File: src/rtl/rx_deser_fifo_if.sv
// Bus bundle between the serial front end / consumer and rx_deser_fifo.
// slave = deserializer side, master = line driver and consumer side.
interface rx_deser_fifo_if #(
  parameter int DATA_W     = 8,
  parameter int FIFO_DEPTH = 4
);
  logic                          strt_beg;
  logic                          d;
  logic                          rx_err;
  logic [1:0]                    parity_mode;
  logic [DATA_W-1:0]             data;
  logic                          data_valid;
  logic                          data_ready;
  logic                          parity_error;
  logic                          frame_drop;
  logic                          overflow;
  logic [$clog2(FIFO_DEPTH):0]   fifo_count;

  modport slave (
    input  strt_beg, d, rx_err, parity_mode, data_ready,
    output data, data_valid, parity_error, frame_drop, overflow, fifo_count
  );

  modport master (
    output strt_beg, d, rx_err, parity_mode, data_ready,
    input  data, data_valid, parity_error, frame_drop, overflow, fifo_count
  );
endinterface

File: src/rtl/rx_deser_fifo.sv
// Serial frame deserializer with parity/error screening feeding a FWFT FIFO.
// Optional saturating error counters are enabled with the RX_ERR_CNT_EN macro.
module rx_deser_fifo #(
  parameter int DATA_W     = 8,
  parameter int FIFO_DEPTH = 4
) (
  input  logic clk,
  input  logic rst,
  rx_deser_fifo_if.slave bus
`ifdef RX_ERR_CNT_EN
  ,
  output logic [7:0] parity_err_cnt,
  output logic [7:0] overflow_cnt
`endif
);

  localparam int PTR_W = (FIFO_DEPTH > 1) ? $clog2(FIFO_DEPTH) : 1;
  localparam int CNT_W = $clog2(FIFO_DEPTH) + 1;
  localparam int IDX_W = $clog2(DATA_W);

  typedef enum logic [1:0] {IDLE, DATA, PAR, COMMIT} state_t;

  state_t             state_reg, state_next;
  logic [DATA_W-1:0]  shreg_reg, shreg_next;
  logic [IDX_W-1:0]   idx_reg, idx_next;
  logic [1:0]         mode_reg, mode_next;
  logic               err_reg, err_next;
  logic               par_bit_reg, par_bit_next;

  logic               parity_error_reg, parity_error_next;
  logic               frame_drop_reg, frame_drop_next;
  logic               overflow_reg, overflow_next;

  logic [DATA_W-1:0]  mem [FIFO_DEPTH];
  logic [PTR_W-1:0]   wr_ptr_reg, rd_ptr_reg;
  logic [CNT_W-1:0]   count_reg, count_next;

  logic               par_en;
  logic               par_ok;
  logic               full;
  logic               pop;
  logic               push;
  logic               valid;

  assign par_en = (mode_reg == 2'b01) || (mode_reg == 2'b10);
  assign valid  = (count_reg != '0);
  assign full   = (count_reg == CNT_W'(FIFO_DEPTH));
  assign pop    = valid && bus.data_ready;

  always_comb begin
    par_ok = 1'b1;
    case (mode_reg)
      2'b01:   par_ok = (par_bit_reg == (^shreg_reg));
      2'b10:   par_ok = (par_bit_reg == (~^shreg_reg));
      default: par_ok = 1'b1;
    endcase
  end

  // Frame assembly: bits arrive LSB first, so a right shift leaves bit 0 at the bottom.
  always_comb begin
    state_next        = state_reg;
    shreg_next        = shreg_reg;
    idx_next          = idx_reg;
    mode_next         = mode_reg;
    err_next          = err_reg;
    par_bit_next      = par_bit_reg;
    parity_error_next = 1'b0;
    frame_drop_next   = 1'b0;
    overflow_next     = 1'b0;
    push              = 1'b0;
    case (state_reg)
      IDLE: begin
        if (bus.strt_beg) begin
          shreg_next = {bus.d, shreg_reg[DATA_W-1:1]};
          idx_next   = IDX_W'(1);
          mode_next  = bus.parity_mode;
          err_next   = bus.rx_err;
          state_next = DATA;
        end
      end
      DATA: begin
        if (bus.strt_beg) begin
          shreg_next = {bus.d, shreg_reg[DATA_W-1:1]};
          err_next   = err_reg | bus.rx_err;
          idx_next   = idx_reg + IDX_W'(1);
          if (idx_reg == IDX_W'(DATA_W - 1)) begin
            state_next = par_en ? PAR : COMMIT;
          end
        end
      end
      PAR: begin
        if (bus.strt_beg) begin
          par_bit_next = bus.d;
          err_next     = err_reg | bus.rx_err;
          state_next   = COMMIT;
        end
      end
      COMMIT: begin
        state_next = IDLE;
        if (err_reg) begin
          frame_drop_next = 1'b1;
        end else if (!par_ok) begin
          parity_error_next = 1'b1;
        end else if (full && !pop) begin
          overflow_next = 1'b1;
        end else begin
          push = 1'b1;
        end
      end
      default: state_next = IDLE;
    endcase
  end

  always_ff @(posedge clk) begin
    if (rst) begin
      state_reg        <= IDLE;
      shreg_reg        <= '0;
      idx_reg          <= '0;
      mode_reg         <= '0;
      err_reg          <= 1'b0;
      par_bit_reg      <= 1'b0;
      parity_error_reg <= 1'b0;
      frame_drop_reg   <= 1'b0;
      overflow_reg     <= 1'b0;
    end else begin
      state_reg        <= state_next;
      shreg_reg        <= shreg_next;
      idx_reg          <= idx_next;
      mode_reg         <= mode_next;
      err_reg          <= err_next;
      par_bit_reg      <= par_bit_next;
      parity_error_reg <= parity_error_next;
      frame_drop_reg   <= frame_drop_next;
      overflow_reg     <= overflow_next;
    end
  end

  always_comb begin
    count_next = count_reg;
    case ({push, pop})
      2'b10:   count_next = count_reg + CNT_W'(1);
      2'b01:   count_next = count_reg - CNT_W'(1);
      default: count_next = count_reg;
    endcase
  end

  // Storage carries no reset; pointer and count reset make stale words unreachable.
  always_ff @(posedge clk) begin
    if (push) begin
      mem[wr_ptr_reg] <= shreg_reg;
    end
  end

  always_ff @(posedge clk) begin
    if (rst) begin
      wr_ptr_reg <= '0;
      rd_ptr_reg <= '0;
      count_reg  <= '0;
    end else begin
      if (push) begin
        wr_ptr_reg <= PTR_W'((32'(wr_ptr_reg) + 1) % FIFO_DEPTH);
      end
      if (pop) begin
        rd_ptr_reg <= PTR_W'((32'(rd_ptr_reg) + 1) % FIFO_DEPTH);
      end
      count_reg <= count_next;
    end
  end

  // First-word fall-through: head word is read asynchronously and masked while empty.
  assign bus.data         = valid ? mem[rd_ptr_reg] : '0;
  assign bus.data_valid   = valid;
  assign bus.fifo_count   = count_reg;
  assign bus.parity_error = parity_error_reg;
  assign bus.frame_drop   = frame_drop_reg;
  assign bus.overflow     = overflow_reg;

`ifdef RX_ERR_CNT_EN
  logic [7:0] parity_err_cnt_reg;
  logic [7:0] overflow_cnt_reg;

  always_ff @(posedge clk) begin
    if (rst) begin
      parity_err_cnt_reg <= '0;
      overflow_cnt_reg   <= '0;
    end else begin
      if (parity_error_next && (parity_err_cnt_reg != 8'hFF)) begin
        parity_err_cnt_reg <= parity_err_cnt_reg + 8'd1;
      end
      if (overflow_next && (overflow_cnt_reg != 8'hFF)) begin
        overflow_cnt_reg <= overflow_cnt_reg + 8'd1;
      end
    end
  end

  assign parity_err_cnt = parity_err_cnt_reg;
  assign overflow_cnt   = overflow_cnt_reg;
`endif

endmodule

File: src/flat_wrapper.sv
// flat-port wrapper written by rule: the top's interface ports become plain ports
module rx_deser_fifo_flat 
#(
  parameter int DATA_W     = 8,
  parameter int FIFO_DEPTH = 4
)
  (clk, rst, bus_strt_beg, bus_d, bus_rx_err, bus_parity_mode, bus_data_ready, bus_data, bus_data_valid, bus_parity_error, bus_frame_drop, bus_overflow, bus_fifo_count);
  rx_deser_fifo_if #(.DATA_W(DATA_W), .FIFO_DEPTH(FIFO_DEPTH)) bus_i ();
  input  logic clk;
  input  logic rst;
  input wire logic [$bits(bus_i.strt_beg)-1:0] bus_strt_beg;
  input wire logic [$bits(bus_i.d)-1:0] bus_d;
  input wire logic [$bits(bus_i.rx_err)-1:0] bus_rx_err;
  input wire logic [$bits(bus_i.parity_mode)-1:0] bus_parity_mode;
  input wire logic [$bits(bus_i.data_ready)-1:0] bus_data_ready;
  output wire logic [$bits(bus_i.data)-1:0] bus_data;
  output wire logic [$bits(bus_i.data_valid)-1:0] bus_data_valid;
  output wire logic [$bits(bus_i.parity_error)-1:0] bus_parity_error;
  output wire logic [$bits(bus_i.frame_drop)-1:0] bus_frame_drop;
  output wire logic [$bits(bus_i.overflow)-1:0] bus_overflow;
  output wire logic [$bits(bus_i.fifo_count)-1:0] bus_fifo_count;
  assign bus_i.strt_beg = bus_strt_beg;
  assign bus_i.d = bus_d;
  assign bus_i.rx_err = bus_rx_err;
  assign bus_i.parity_mode = bus_parity_mode;
  assign bus_i.data_ready = bus_data_ready;
  assign bus_data = bus_i.data;
  assign bus_data_valid = bus_i.data_valid;
  assign bus_parity_error = bus_i.parity_error;
  assign bus_frame_drop = bus_i.frame_drop;
  assign bus_overflow = bus_i.overflow;
  assign bus_fifo_count = bus_i.fifo_count;
  rx_deser_fifo #(.DATA_W(DATA_W), .FIFO_DEPTH(FIFO_DEPTH)) u_core (.clk(clk), .rst(rst), .bus(bus_i));
endmodule
File: config.mk
export PLATFORM = ihp-sg13g2
export DESIGN_NAME = rx_deser_fifo_flat
export DESIGN_NICKNAME = d
export VERILOG_FILES = /design/src/rtl/rx_deser_fifo_if.sv /design/src/rtl/rx_deser_fifo.sv /design/src/flat_wrapper.sv
export SDC_FILE = /design/constraint.sdc
export NUM_CORES = 1
export LEC_CHECK = 0
export BUFFER_PORTS_ARGS = -buffer_cell sg13g2_buf_4
export CAP_MARGIN = 5
export CORE_MARGIN = 20
export CORE_UTILIZATION = 50
export DETAILED_ROUTE_END_ITERATION = 8
export HOLD_SLACK_MARGIN = 0.08
export PLACE_DENSITY = 0.73
export SLEW_MARGIN = 20
export SYNTH_ARGS = -nofsm -noshare
export SYNTH_HDL_FRONTEND = slang
export SYNTH_SLANG_ARGS = --single-unit
export TNS_END_PERCENT = 20
File: constraint.sdc
create_clock -name clk -period 1.6 [get_ports clk]
set_clock_uncertainty 0.1 [all_clocks]
set_input_delay 0.24 -clock clk [delete_from_list [all_inputs] [get_ports clk]]
set_output_delay 0.24 -clock clk [all_outputs]
set_load 0.02 [all_outputs]
# [Word level (Yosys, flattened, before mapping)]
# Memory sizes are Yosys's and may differ from the RTL's. A register that Yosys moved wholly into a read port is not among the register bits.
# Cells that the tools add are included.
# W data, S select, Z words.
[op_classes] add_sub_neg=5 eq_ne=16 muxes=26 bitwise=3 reduce_logical=22
[op_table] operator="$mux W1" count=12
[op_table] operator="$mux W2" count=6
[op_table] operator="$pmux W3 S2" count=2
[op_table] operator="$eq A2 B2 Y1 const B" count=4
[op_table] operator="$mux W8" count=1
[op_table] operator="$pmux W2 S4" count=1
[op_table] operator="$reduce_xnor A8 Y1" count=1
[op_table] operator="$reduce_xor A8 Y1" count=1
[op_table] operator="$add A3 B1 Y3 const B" count=2
[op_table] operator="$eq A2 B1 Y1 const B" count=3
[op_table] operator="$eq A3 B3 Y1 const B" count=2
[op_table] operator="$mux W3" count=2
[op_table] operator="$ne A2 B2 Y1 const B" count=3
[op_table] operator="$reduce_and A2 Y1" count=3
[op_table] operator="$reduce_and A3 Y1" count=2
[op_table] operator="$reduce_bool A2 Y1" count=3
[op_table] operator="$reduce_or A2 Y1" count=3
[op_table] operator="$add A2 B1 Y2 const B" count=2
[op_table] operator="$ne A2 B1 Y1 const B" count=2
[op_table] operator="$pmux W1 S2" count=2
[op_table] operator="$reduce_and A4 Y1" count=1
[op_table] operator="$reduce_or A4 Y1" count=1
[op_table] operator="$reduce_bool A3 Y1" count=1
[op_table] operator="$reduce_or A3 Y1" count=1
[op_table] operator="other kinds (8)" count=11
[word_totals] regBits=27 mem_bits_rw=32 in_bits=8 out_inout_bits=15 word_cells=85 mem_count=1
[mem_list] name="u_core.mem" depth=4 word_bits=8 rd=1 rd_clocked_by_memory_dff=1 wr=1 line="rx_deser_fifo.sv:34" source="logic [DATA_W-1:0] mem [FIFO_DEPTH];"

# [Logic depth before layout (Yosys ltp)]
# Gate-level depths: netlist of run 1.
[logic_depth] depth_word=10 ltp_mapped=9 mapped_depth_nobuf=7

# [Least setup slack after synthesis of run 1]
# Ideal clock, no wire load.
[synth_path] path_type="register to register" start="reg u_core.shreg_reg[7]" end="mem u_core.mem[3][3]" setup_ns=0.122 arrival_ns=1.330 required_time_ns=1.378 path_slack_ns=0.048 path_stages_with_launch=9 n_path_buf=1 period_less_slack_ns=1.552 path_cell_list="dfrbpq_1 > xor2_1 > xnor2_1 > xnor2_1 > mux2_2 > nand3_1 > buf_4 > nor3_2 > mux2_1"
[synth_between] elab_chain_cells=8 elab_cells_between_ends=10 classes_between="eq/ne: 2; mux: 6; reduce/logical: 2"
[synth_rtl] item="start: declaration" line="rx_deser_fifo.sv:24" source="logic [DATA_W-1:0] shreg_reg, shreg_next;"
[synth_rtl] item="start signal: assignment" line="rx_deser_fifo.sv:127" source="shreg_reg <= shreg_next;"
[synth_rtl] item="$reduce_xnor A8 Y1 / $reduce_xor A8 Y1 (equally long branches)" line="rx_deser_fifo.sv:54, rx_deser_fifo.sv:53"
[synth_rtl] item="$eq A1 B1 Y1 (on tied branches)" line="rx_deser_fifo.sv:54, rx_deser_fifo.sv:53"
[synth_rtl] item="$pmux W1 S2 (*)" line="rx_deser_fifo.sv:52" source="case (mode_reg)"
[synth_rtl] item="$mux W1 (*)" line="rx_deser_fifo.sv:102" source="end else if (!par_ok) begin"
[synth_rtl] item="$mux W1 (*)" line="rx_deser_fifo.sv:100" source="if (err_reg) begin"
[synth_rtl] item="$mux W1 (*)" line="rx_deser_fifo.sv:71" source="case (state_reg)"
[synth_rtl] item="$mux W1 (*)" line="rx_deser_fifo.sv:149" source="if (push) begin"
[synth_rtl] item="$mux W1 (not written as such) (*)" line="rx_deser_fifo.sv:150" source="mem[wr_ptr_reg] <= shreg_reg;"
[synth_rtl] item="end: declaration" line="rx_deser_fifo.sv:34"
# Mark *: on every way between the ends. The rest lies on a longest branch, timed or not.

# [Final worst setup path of run 1]
[layout_path] start="reg u_core.par_bit_reg" end="mem u_core.mem[1][4]"
[layout_between] elab_chain_cells=7 elab_cells_between_ends=8 classes_between="eq/ne: 2; mux: 6"
[layout_rtl] item="start: declaration" line="rx_deser_fifo.sv:28" source="logic par_bit_reg, par_bit_next;"
[layout_rtl] item="start signal: assignment" line="rx_deser_fifo.sv:131" source="par_bit_reg <= par_bit_next;"
[layout_rtl] item="$eq A1 B1 Y1 (on tied branches)" line="rx_deser_fifo.sv:54, rx_deser_fifo.sv:53"
[layout_rtl] item="$pmux W1 S2 (*)" line="rx_deser_fifo.sv:52"
[layout_rtl] item="$mux W1 (*)" line="rx_deser_fifo.sv:102"
[layout_rtl] item="$mux W1 (*)" line="rx_deser_fifo.sv:100"
[layout_rtl] item="$mux W1 (*)" line="rx_deser_fifo.sv:71"
[layout_rtl] item="$mux W1 (*)" line="rx_deser_fifo.sv:149"
[layout_rtl] item="$mux W1 (not written as such) (*)" line="rx_deser_fifo.sv:150"
# Marks and branches as above.

==> implementation parameters, run 1 <==
Parameter                              Value

Outcome
  Outcome    complete, but fails checks
  Violations in the final reports    max-fanout violations

Clock network
  Clock tree from TritonCTS    done
  Worst-case clock buffer depth    2
  Num Clock Sinks    61
  Clock transition at the registers of the reported paths    0.03 ns
  H-Tree Level Count    4
  Clock Root Buffer    buf_4
  Insertion delay of the later-clocked pin in the worst-skew pair    0.33 ns
  Number of buffers created by CTS    17

Synth
  Area fraction in and, or, nand and nor cells after synthesis    0.156
  Parity-gate share of the synthesized area counting xor and xnor cells    0.0326
  Dominant combinational cell family by area after synthesis    multiplexers
  Synthesized cell area    5350 um^2
  Post-synthesis compound-gate area fraction    0.0502
  Yosys warnings    1
  Proportion of synthesized chip area in sequential cells    0.559
  Most instantiated flip-flop cell in the synthesis netlist    dfrbpq_1
  Number of register bits inferred by synthesis    61
  Synthesized instance count    257
  Avg Inst Size Synth    20.8 um^2
  Mux contribution to synthesized area    0.176
  Count of distinct cell types in the synthesized netlist    28

Worst hold path
  Worst Hold End    u_core.wr_ptr_reg[1]
  Worst hold path type    flop to flop
  Critical hold path startpoint    u_core.wr_ptr_reg[1]
  Number of cells traversed by the worst hold path    2

Floorplan
  Full die area    20600 um^2
  Die width    143 um
  Number of rows in the core area    26
  Tapcells    0
  Initial standard-cell utilization of the core    0.527
  Total I/O pin count    23
  Die height    143 um
  Placeable core area    10100 um^2

Layout
  Most used cells in the layout excluding fill and tap cells    tiehi (61), dfrbpq_1 (60), mux2_1 (34)
  Antenna diode instance count    0
  Most common library cell in the layout ignoring fill and taps    tiehi
  Nets@finish    394
  Fill cell instance count of the final layout    488
  Fraction of final layout cells with drive strength greater than 1    0.137
  Post-layout instance count excluding filler cells    387
  P&R area growth vs syn    28.0%
  Final instance area    6840 um^2
  Number of flip-flops under the largest register name    32

Drt
  Average via count per standard cell    5.44
  Number of nets with antenna violations after routing    0
  Drt first-iter violations    151
  Total number of vias    2104
  Total wire length    8.42 mm
  Routed length per instance    21.8 um
  Number of search-and-repair iterations in the first detailed-routing pass    4
  Total DRC errors in the routed layout    0

STA
  Max-fanout violation count    1
  Hold violation total from the final report    0
  Share of the clock period used by the worst path after layout    0.967
  Timing-limited maximum frequency    646 MHz
  Setup TNS    0 ns
  Slew of the pin with the lowest slew margin    0.259 ns
  Unrepaired setup endpoints after global routing    yes
  Tmin final    1.55 ns
  Count of pins over their slew limit    0
  Worst slew slack as a fraction of its limit    0.897
  Setup violators final    0

Global route
  Number of antenna violations at the first check in global routing    0
  Total gr overflow    0
  Global-route wire length before repair    13.6 mm
  Global routing usage summed across all routing layers    0.0610
  Pin count of the biggest net entering global routing    17
  Via count of the first global-routing pass    2154

Run
  Max Cap Viol    0

Power and ir drop
  Largest voltage drop on the vdd net    3.97 mV
  P_leak    246 nW
  Ratio of total power to cell area    492 nW/um^2

Worst setup path
  End of the worst register-to-register path    u_core.mem[1][4]
  Worst setup SP type    flop
  Worst Setup Path Type    flop to flop
  Beginning of the worst register-to-register path    u_core.par_bit_reg
  Maximum net fanout on the critical path    8
  Number of cell instances on the worst register-to-register path    9
  Crit. End Element    flop
  Arrival time of the worst setup path    1.66 ns
  Setup slack on the worst flop-to-flop path    0.05 ns
  Required time at the endpoint of the critical path    1.71 ns

Placed design
  Routability congestion estimate from global placement    0.487
  Detail Placement HPWL    6.22 mm
  Count of input and output buffers    22
  Area after detailed placement    6240 um^2
  Cell Count Post-Placement    355
[metrics by stage]
step	hold WS (ns)	util	power, mW	setup WS (ns)
2_1_floorplan	0.181	-	2.16	0.0480
3_3_place_gp	0.199	0.615	2.18	-0.0304
3_5_place_dp	0.202	0.615	2.19	-0.0585
4_1_cts	0.211	0.670	3.39	0.00981
5_1_grt	0.226	0.674	3.47	-0.0277
6_report	0.211	0.674	3.36	0.0527
[worst max-delay path, stage by stage (launching register included)]
cell	delay, ns
dfrbpq_2	0.19
xor2_1	0.11
xnor2_1	0.12
xnor2_1	0.12
mux2_2	0.17
nand3_1	0.08
buf_4	0.11
nand3b_1	0.16
buf_8	0.13
mux2_1	0.14
[cell usage after synthesis, drive strengths merged (6+ instances only)]
| cell | number | area, um^2 |
|---|---|---|
| a21oi | 14 | 127 |
| buf | 12 | 98.0 |
| dfrbpq | 61 | 2990 |
| inv | 6 | 32.7 |
| mux2 | 35 | 637 |
| mux4 | 8 | 305 |
| nand2 | 27 | 196 |
| nand2b | 9 | 81.6 |
| nor2 | 13 | 94.3 |
| nor2b | 18 | 163 |
| nor3 | 9 | 96.2 |
| o21ai | 9 | 81.6 |
| xnor2 | 8 | 116 |
[worst max path at each step]
stage / from / to / slack, ns / depth (start not counted)
finish: u_core.par_bit_reg / u_core.mem[1][4] / 0.05 / 9
global route: u_core.par_bit_reg / u_core.mem[1][4] / -0.03 / 9
CTS: u_core.bus.fifo_count[2] / bus_data[5] / 0.01 / 4
detailed placement: u_core.par_bit_reg / u_core.mem[3][1] / -0.06 / 8
global placement: u_core.shreg_reg[0] / u_core.mem[1][2] / -0.03 / 8
floorplan: u_core.shreg_reg[7] / u_core.mem[3][3] / 0.05 / 8
[final cells by class]
cell class | count | area [um^2] | area share
Sequential cell | 61 | 2990 | 0.437
Multi-Input combinational cell | 177 | 2230 | 0.326
Timing Repair Buffer | 62 | 737 | 0.108
Tie cell | 61 | 443 | 0.0647
Clock buffer | 17 | 392 | 0.0573
Inverter | 6 | 32.7 | 0.00477
Clock inverter | 3 | 16.3 | 0.00239
[routing by layer]
layer | up-vias | track usage | routed length [um]
Metal1 | 1151 | - | -
Metal2 | 930 | 0.161 | 4740
Metal3 | 23 | 0.0915 | 3560
Metal4 | 0 | 0 | 111
Metal5 | - | 0 | 0
[cell families after synthesis]
logic type             Yosys count
flip-flops                      61
XOR/XNOR                        12
multiplexers                    43
AND/OR/NAND/NOR                 94
buffers and inverters           18
AO/OA/AOI/OAI                   28
other                            1
[power breakdown]
group          switching, mW  internal, mW
clock network          0.424         0.758
registers            0.00611          2.08
logic                 0.0556        0.0444
total                  0.486          2.88
[repair_timing]
item / 4_1_cts / 5_1_grt
setup endpoints to repair: 32 / 36
setup buffers: 1 / 3
endpoints found under the hold margin: 10 / 0
pin swaps: 1 / 3
resized for setup: 0 / 7
hold buffers: 8 / 0
Note: power is estimated with default switching activity, not from simulation.
==> run 2: changes to the inputs <==
==> constraint.sdc (replaced) <==
create_clock -name clk -period 1.6 [get_ports clk]
set_clock_uncertainty 0.1 [all_clocks]
set_input_delay 0.16 -clock clk [delete_from_list [all_inputs] [get_ports clk]]
set_output_delay 0.16 -clock clk [all_outputs]
set_load 0.02 [all_outputs]
==> implementation parameters, run 2 (synthesized netlist as in run 1, its figures left out) <==
Parameter                              Value

STA
  Setup violators final    0 (unchanged)
  Slew of the pin with the lowest slew margin    0.248 ns (was 0.259 ns)
  Timing-limited maximum frequency    653 MHz (was 646 MHz)
  Tmin final    1.53 ns (was 1.55 ns)
  Share of the clock period used by the worst path after layout    0.957 (was 0.967)
  Worst slew slack as a fraction of its limit    0.901 (was 0.897)
  Hold violation total from the final report    0 (unchanged)
  Count of pins over their slew limit    0 (unchanged)
  Max-fanout violation count    1 (unchanged)

Worst hold path
  Worst hold path type    flop to flop (unchanged)

Global route
  Number of antenna violations at the first check in global routing    0 (unchanged)
  Pin count of the biggest net entering global routing    17 (unchanged)
  Global routing usage summed across all routing layers    0.0601 (was 0.0610)
  Total gr overflow    0 (unchanged)
  Global-route wire length before repair    13.4 mm (was 13.6 mm)
  Via count of the first global-routing pass    2174 (was 2154)

Drt
  Average via count per standard cell    5.34 (was 5.44)
  Drt first-iter violations    101 (was 151)
  Total wire length    8.36 mm (was 8.42 mm)
  Number of search-and-repair iterations in the first detailed-routing pass    4 (unchanged)
  Number of nets with antenna violations after routing    0 (unchanged)
  Detailed-routed wire length on Metal4    121 um (was 111 um)
  Total DRC errors in the routed layout    0 (unchanged)
  Routed length per instance    21.5 um (was 21.8 um)
  Total number of vias    2072 (was 2104)
  Metal2 WL    4.70 mm (was 4.74 mm)
  Total Metal3 wirelength after detailed routing    3.54 mm (was 3.56 mm)

Clock network
  Clock transition at the registers of the reported paths    0.03 ns (about the same)
  Worst-case clock buffer depth    2 (unchanged)
  Insertion delay of the later-clocked pin in the worst-skew pair    0.33 ns (about the same)
  Num Clock Sinks    61 (unchanged)
  Number of buffers created by CTS    17 (unchanged)
  Clock Root Buffer    buf_4 (unchanged)
  H-Tree Level Count    4 (unchanged)
  Clock tree from TritonCTS    done (unchanged)

Outcome
  Violations in the final reports    max-fanout violations (unchanged)
  Outcome    complete, but fails checks (unchanged)

Worst setup path
  Worst Setup Path Type    flop to flop (unchanged)
  Arrival time of the worst setup path    1.63 ns (was 1.66 ns)
  Maximum net fanout on the critical path    8 (unchanged)
  Required time at the endpoint of the critical path    1.70 ns (was 1.71 ns)
  Crit. End Element    flop (unchanged)
  Worst setup SP type    flop (unchanged)

Floorplan
  Placeable core area    10100 um^2 (unchanged)
  Number of rows in the core area    26 (unchanged)
  Full die area    20600 um^2 (unchanged)
  Initial standard-cell utilization of the core    0.527 (unchanged)
  Die height    143 um (unchanged)
  Total I/O pin count    23 (unchanged)
  Tapcells    0 (unchanged)
  Die width    143 um (unchanged)

Layout
  Nets@finish    395 (was 394)
  Antenna diode instance count    0 (unchanged)
  P&R area growth vs syn    27.9% (was 28.0%)
  Share of the core filled with cells in the final layout    0.674 (about the same)
  Final instance area    6840 um^2 (about the same)
  Number of flip-flops under the largest register name    32 (unchanged)
  Fraction of final layout cells with drive strength greater than 1    0.131 (was 0.137)
  Most used cells in the layout excluding fill and tap cells    tiehi (61), dfrbpq_1 (60), mux2_1 (34) (unchanged)
  Most common library cell in the layout ignoring fill and taps    tiehi (unchanged)

Power and ir drop
  P_leak    247 nW (was 246 nW)
  Total design power    3.36 mW (about the same)
  Largest voltage drop on the vdd net    5.19 mV (was 3.97 mV)
  Ratio of total power to cell area    491 nW/um^2 (was 492 nW/um^2)

Placed design
  Routability congestion estimate from global placement    0.491 (was 0.487)
  Detail Placement HPWL    6.32 mm (was 6.22 mm)
  Area after detailed placement    6230 um^2 (was 6240 um^2)
  Count of input and output buffers    22 (unchanged)

Run
  Max Cap Viol    0 (unchanged)
run 2: final timing paths:
kind	to	slack, ns	startpoint	cells after the start
setup / recovery	u_core.mem[1][4]	0.07	u_core.shreg_reg[3]	9
hold / removal	u_core.wr_ptr_reg[1]	0.22	u_core.wr_ptr_reg[1]	2
setup reg to reg	u_core.mem[1][4]	0.07	u_core.shreg_reg[3]	9
hold reg to reg	u_core.wr_ptr_reg[1]	0.22	u_core.wr_ptr_reg[1]	2
run 2: cell type report:
class | count | area (um^2)
tie cells | 61 | 443
clock inverters | 3 | 16.3
repair buffers | 63 | 742
fillers | 478 | 3300
multi-input cells | 177 | 2220
flip-flops and latches | 61 | 2990
inverters | 6 | 32.7
clock buffers | 17 | 392
run 2: routing by layer:
metal	vias up	global-route usage	share of wire
Metal5	-	0	0
Metal2	899	0.156	0.56
Metal3	20	0.0922	0.42
Metal4	0	0	0.014
Metal1	1153	-	-
run 2: repair_timing:
action                     CTS  global route
setup endpoints to repair   32            38
hold endpoints to repair    18             0
hold buffers                 8             0
resized for setup            0             5
setup buffers                2             4
pin swaps                    1             4
run 2: power breakdown:
group	total, mW	switching (mW)	internal [mW]
Sequential	2.08	0.00632	2.08
Clock	1.18	0.421	0.756
Combinational	0.0987	0.0542	0.0444
run 2: through the flow:
step	instances	setup TNS, ns	hold WS [ns]	setup slack [ns]
6_report	388	0	0.215	0.0683
5_1_grt	388	-0.00108	0.228	-0.00108
4_1_cts	384	0	0.220	0.00920
3_5_place_dp	354	-1.88	0.211	-0.0903
3_3_place_gp	354	-0.469	0.197	-0.0290
2_1_floorplan	317	0	0.157	0.0480
run 2: critical path: stages (launching register included):
cell and delay [ns]:
dfrbpq_1 0.19, xor2_1 0.14, xnor2_1 0.14, nand2b_1 0.11, mux2_2 0.11, nand3_1 0.08, buf_4 0.11, nand3b_1 0.16
buf_8 0.13, mux2_1 0.15
==> run 3: changes to the inputs <==
Settings changed: CORE_ASPECT_RATIO set to 0.9, CORE_MARGIN 20 to 22.
==> implementation parameters, run 3 (synthesized netlist as in run 1, its figures left out) <==
Parameter                              Value

Drt
  Total wire length    8.14 mm (was 8.36 mm)
  Detailed-routed wire length on Metal4    135 um (was 121 um)
  Metal2 WL    4.45 mm (was 4.70 mm)
  Total Metal3 wirelength after detailed routing    3.56 mm (was 3.54 mm)
  Total DRC errors in the routed layout    0 (unchanged)
  Total number of vias    2012 (was 2072)
  Routed length per instance    21.0 um (was 21.5 um)
  Average via count per standard cell    5.20 (was 5.34)
  Number of search-and-repair iterations in the first detailed-routing pass    4 (unchanged)
  Number of nets with antenna violations after routing    0 (unchanged)
  Drt first-iter violations    86 (was 101)

STA
  Hold violation total from the final report    0 (unchanged)
  Setup TNS    0 ns (unchanged)
  Timing-limited maximum frequency    664 MHz (was 653 MHz)
  Count of pins over their slew limit    0 (unchanged)
  Final hold slack    0.217 ns (was 0.215 ns)
  Worst slew slack as a fraction of its limit    0.895 (was 0.901)
  Setup violators final    0 (unchanged)
  Unrepaired setup endpoints after global routing    yes
  Max-fanout violation count    1 (unchanged)
  Share of the clock period used by the worst path after layout    0.942 (was 0.957)
  Tmin final    1.51 ns (was 1.53 ns)
  Slew of the pin with the lowest slew margin    0.263 ns (was 0.248 ns)

Layout
  Number of flip-flops under the largest register name    32 (unchanged)
  Antenna diode instance count    0 (unchanged)
  Fill cell instance count of the final layout    501 (was 478)
  Nets@finish    394 (was 395)
  P&R area growth vs syn    27.8% (was 27.9%)
  Most used cells in the layout excluding fill and tap cells    tiehi (61), dfrbpq_1 (59), mux2_1 (34) (was tiehi (61), dfrbpq_1 (60), mux2_1 (34))
  Fraction of final layout cells with drive strength greater than 1    0.137 (was 0.131)
  Most common library cell in the layout ignoring fill and taps    tiehi (unchanged)
  Share of the core filled with cells in the final layout    0.666 (was 0.674)

Worst setup path
  Worst Setup Path Type    flop to flop (unchanged)
  Maximum net fanout on the critical path    5 (was 8)
  Arrival time of the worst setup path    1.62 ns (was 1.63 ns)
  Worst setup SP type    flop (unchanged)
  Required time at the endpoint of the critical path    1.71 ns (was 1.70 ns)
  Launching element of the worst setup path    u_core.mode_reg[1] (was u_core.shreg_reg[3])
  Crit. End Element    flop (unchanged)
  Beginning of the worst register-to-register path    u_core.mode_reg[1] (was u_core.shreg_reg[3])

Floorplan
  Full die area    21700 um^2 (was 20600 um^2)
  Total I/O pin count    23 (unchanged)
  Die height    142 um (was 143 um)
  Placeable core area    10300 um^2 (was 10100 um^2)
  Initial standard-cell utilization of the core    0.521 (was 0.527)
  Die width    153 um (was 143 um)
  Tapcells    0 (unchanged)
  Number of rows in the core area    25 (was 26)

Clock network
  Num Clock Sinks    61 (unchanged)
  Insertion delay of the later-clocked pin in the worst-skew pair    0.33 ns (about the same)
  Clock transition at the registers of the reported paths    0.03 ns (about the same)
  Clock Root Buffer    buf_4 (unchanged)
  Clock tree from TritonCTS    done (unchanged)
  Number of buffers created by CTS    17 (unchanged)
  Worst-case clock buffer depth    2 (unchanged)
  H-Tree Level Count    4 (unchanged)

Power and ir drop
  Total design power    3.36 mW (about the same)
  Largest voltage drop on the vdd net    3.05 mV (was 5.19 mV)
  Ratio of total power to cell area    492 nW/um^2 (was 491 nW/um^2)
  P_leak    252 nW (was 247 nW)

Global route
  Global routing usage summed across all routing layers    0.0560 (was 0.0601)
  Total gr overflow    0 (unchanged)
  Global-route wire length before repair    13.5 mm (was 13.4 mm)
  Pin count of the biggest net entering global routing    17 (unchanged)
  Number of antenna violations at the first check in global routing    0 (unchanged)
  Via count of the first global-routing pass    2229 (was 2174)

Worst hold path
  Worst hold path type    flop to flop (unchanged)
  Critical hold path startpoint    u_core.mem[0][7] (was u_core.wr_ptr_reg[1])

Placed design
  Count of input and output buffers    22 (unchanged)
  Detail Placement HPWL    5.97 mm (was 6.32 mm)
  Routability congestion estimate from global placement    0.482 (was 0.491)

Outcome
  Outcome    complete, but fails checks (unchanged)
  Violations in the final reports    max-fanout violations (unchanged)

Run
  Max Cap Viol    0 (unchanged)
-- run 3: cell count changes in the layout (fill, tap and decap cells not counted) --
cell / before / now
buf_1: 26 / 22
nor2b_2: 1 / 0
dlygate4sd3_1: 8 / 9
dfrbpq_2: 1 / 2
buf_4: 25 / 28
buf_8: 18 / 16
dfrbpq_1: 60 / 59
nor2b_1: 17 / 18
buf_2: 3 / 4
-- run 3: through the flow --
stage | setup slack (ns) | instance area [um^2] | std cells
3_3_place_gp | 0.00828 | 6210 | 354
3_5_place_dp | -0.0199 | 6210 | 354
5_1_grt | -0.0208 | 6830 | 387
4_1_cts | 0.0202 | 6780 | 384
6_report | 0.0936 | 6830 | 387
2_1_floorplan | 0.0480 | 5780 | 317
-- run 3: final timing paths --
kind,cells past startpoint,slack (ns),to
max,9,0.09,u_core.mem[3][0]
min,1,0.22,u_core.mem[0][7]
max reg2reg,9,0.09,u_core.mem[3][0]
min reg2reg,1,0.22,u_core.mem[0][7]
-- run 3: cell type report --
| class | instances | area [um^2] | area share |
|---|---|---|---|
| clock buffer | 17 | 392 | 0.0574 |
| clock inverter | 3 | 16.3 | 0.00239 |
| inverter | 6 | 32.7 | 0.00478 |
| multi-input combinational | 177 | 2220 | 0.325 |
| sequential | 61 | 2990 | 0.438 |
| tie | 61 | 443 | 0.0648 |
| timing repair buffer | 62 | 735 | 0.108 |
-- run 3: where the power goes --
group          internal [mW]  switching (mW)
registers               2.08         0.00603
clock network          0.757           0.420
logic                 0.0450          0.0550
total                   2.88           0.481
-- run 3: per-layer routing --
metal   share of wire  GRT usage
Metal3           0.44     0.0888
Metal2           0.55      0.141
Metal4          0.017    0.00174
Metal5              0          0
-- run 3: repair_timing --
item | 4_1_cts | 5_1_grt
pin swaps | 0 | 3
setup buffers | 1 | 3
hold buffers | 9 | 0
gates resized for setup | 1 | 9
hold endpoints to repair | 16 | 0
endpoints found under the setup margin | 13 | 33
-- run 3: critical path: stages, from the launching register on --
cell and delay, ns:
dfrbpq_1 0.20, nor2b_1 0.12, xnor2_1 0.10, xnor2_1 0.09, mux2_2 0.16, nand3_1 0.09
buf_2 0.12, nor3_2 0.09, buf_2 0.14, mux2_1 0.17
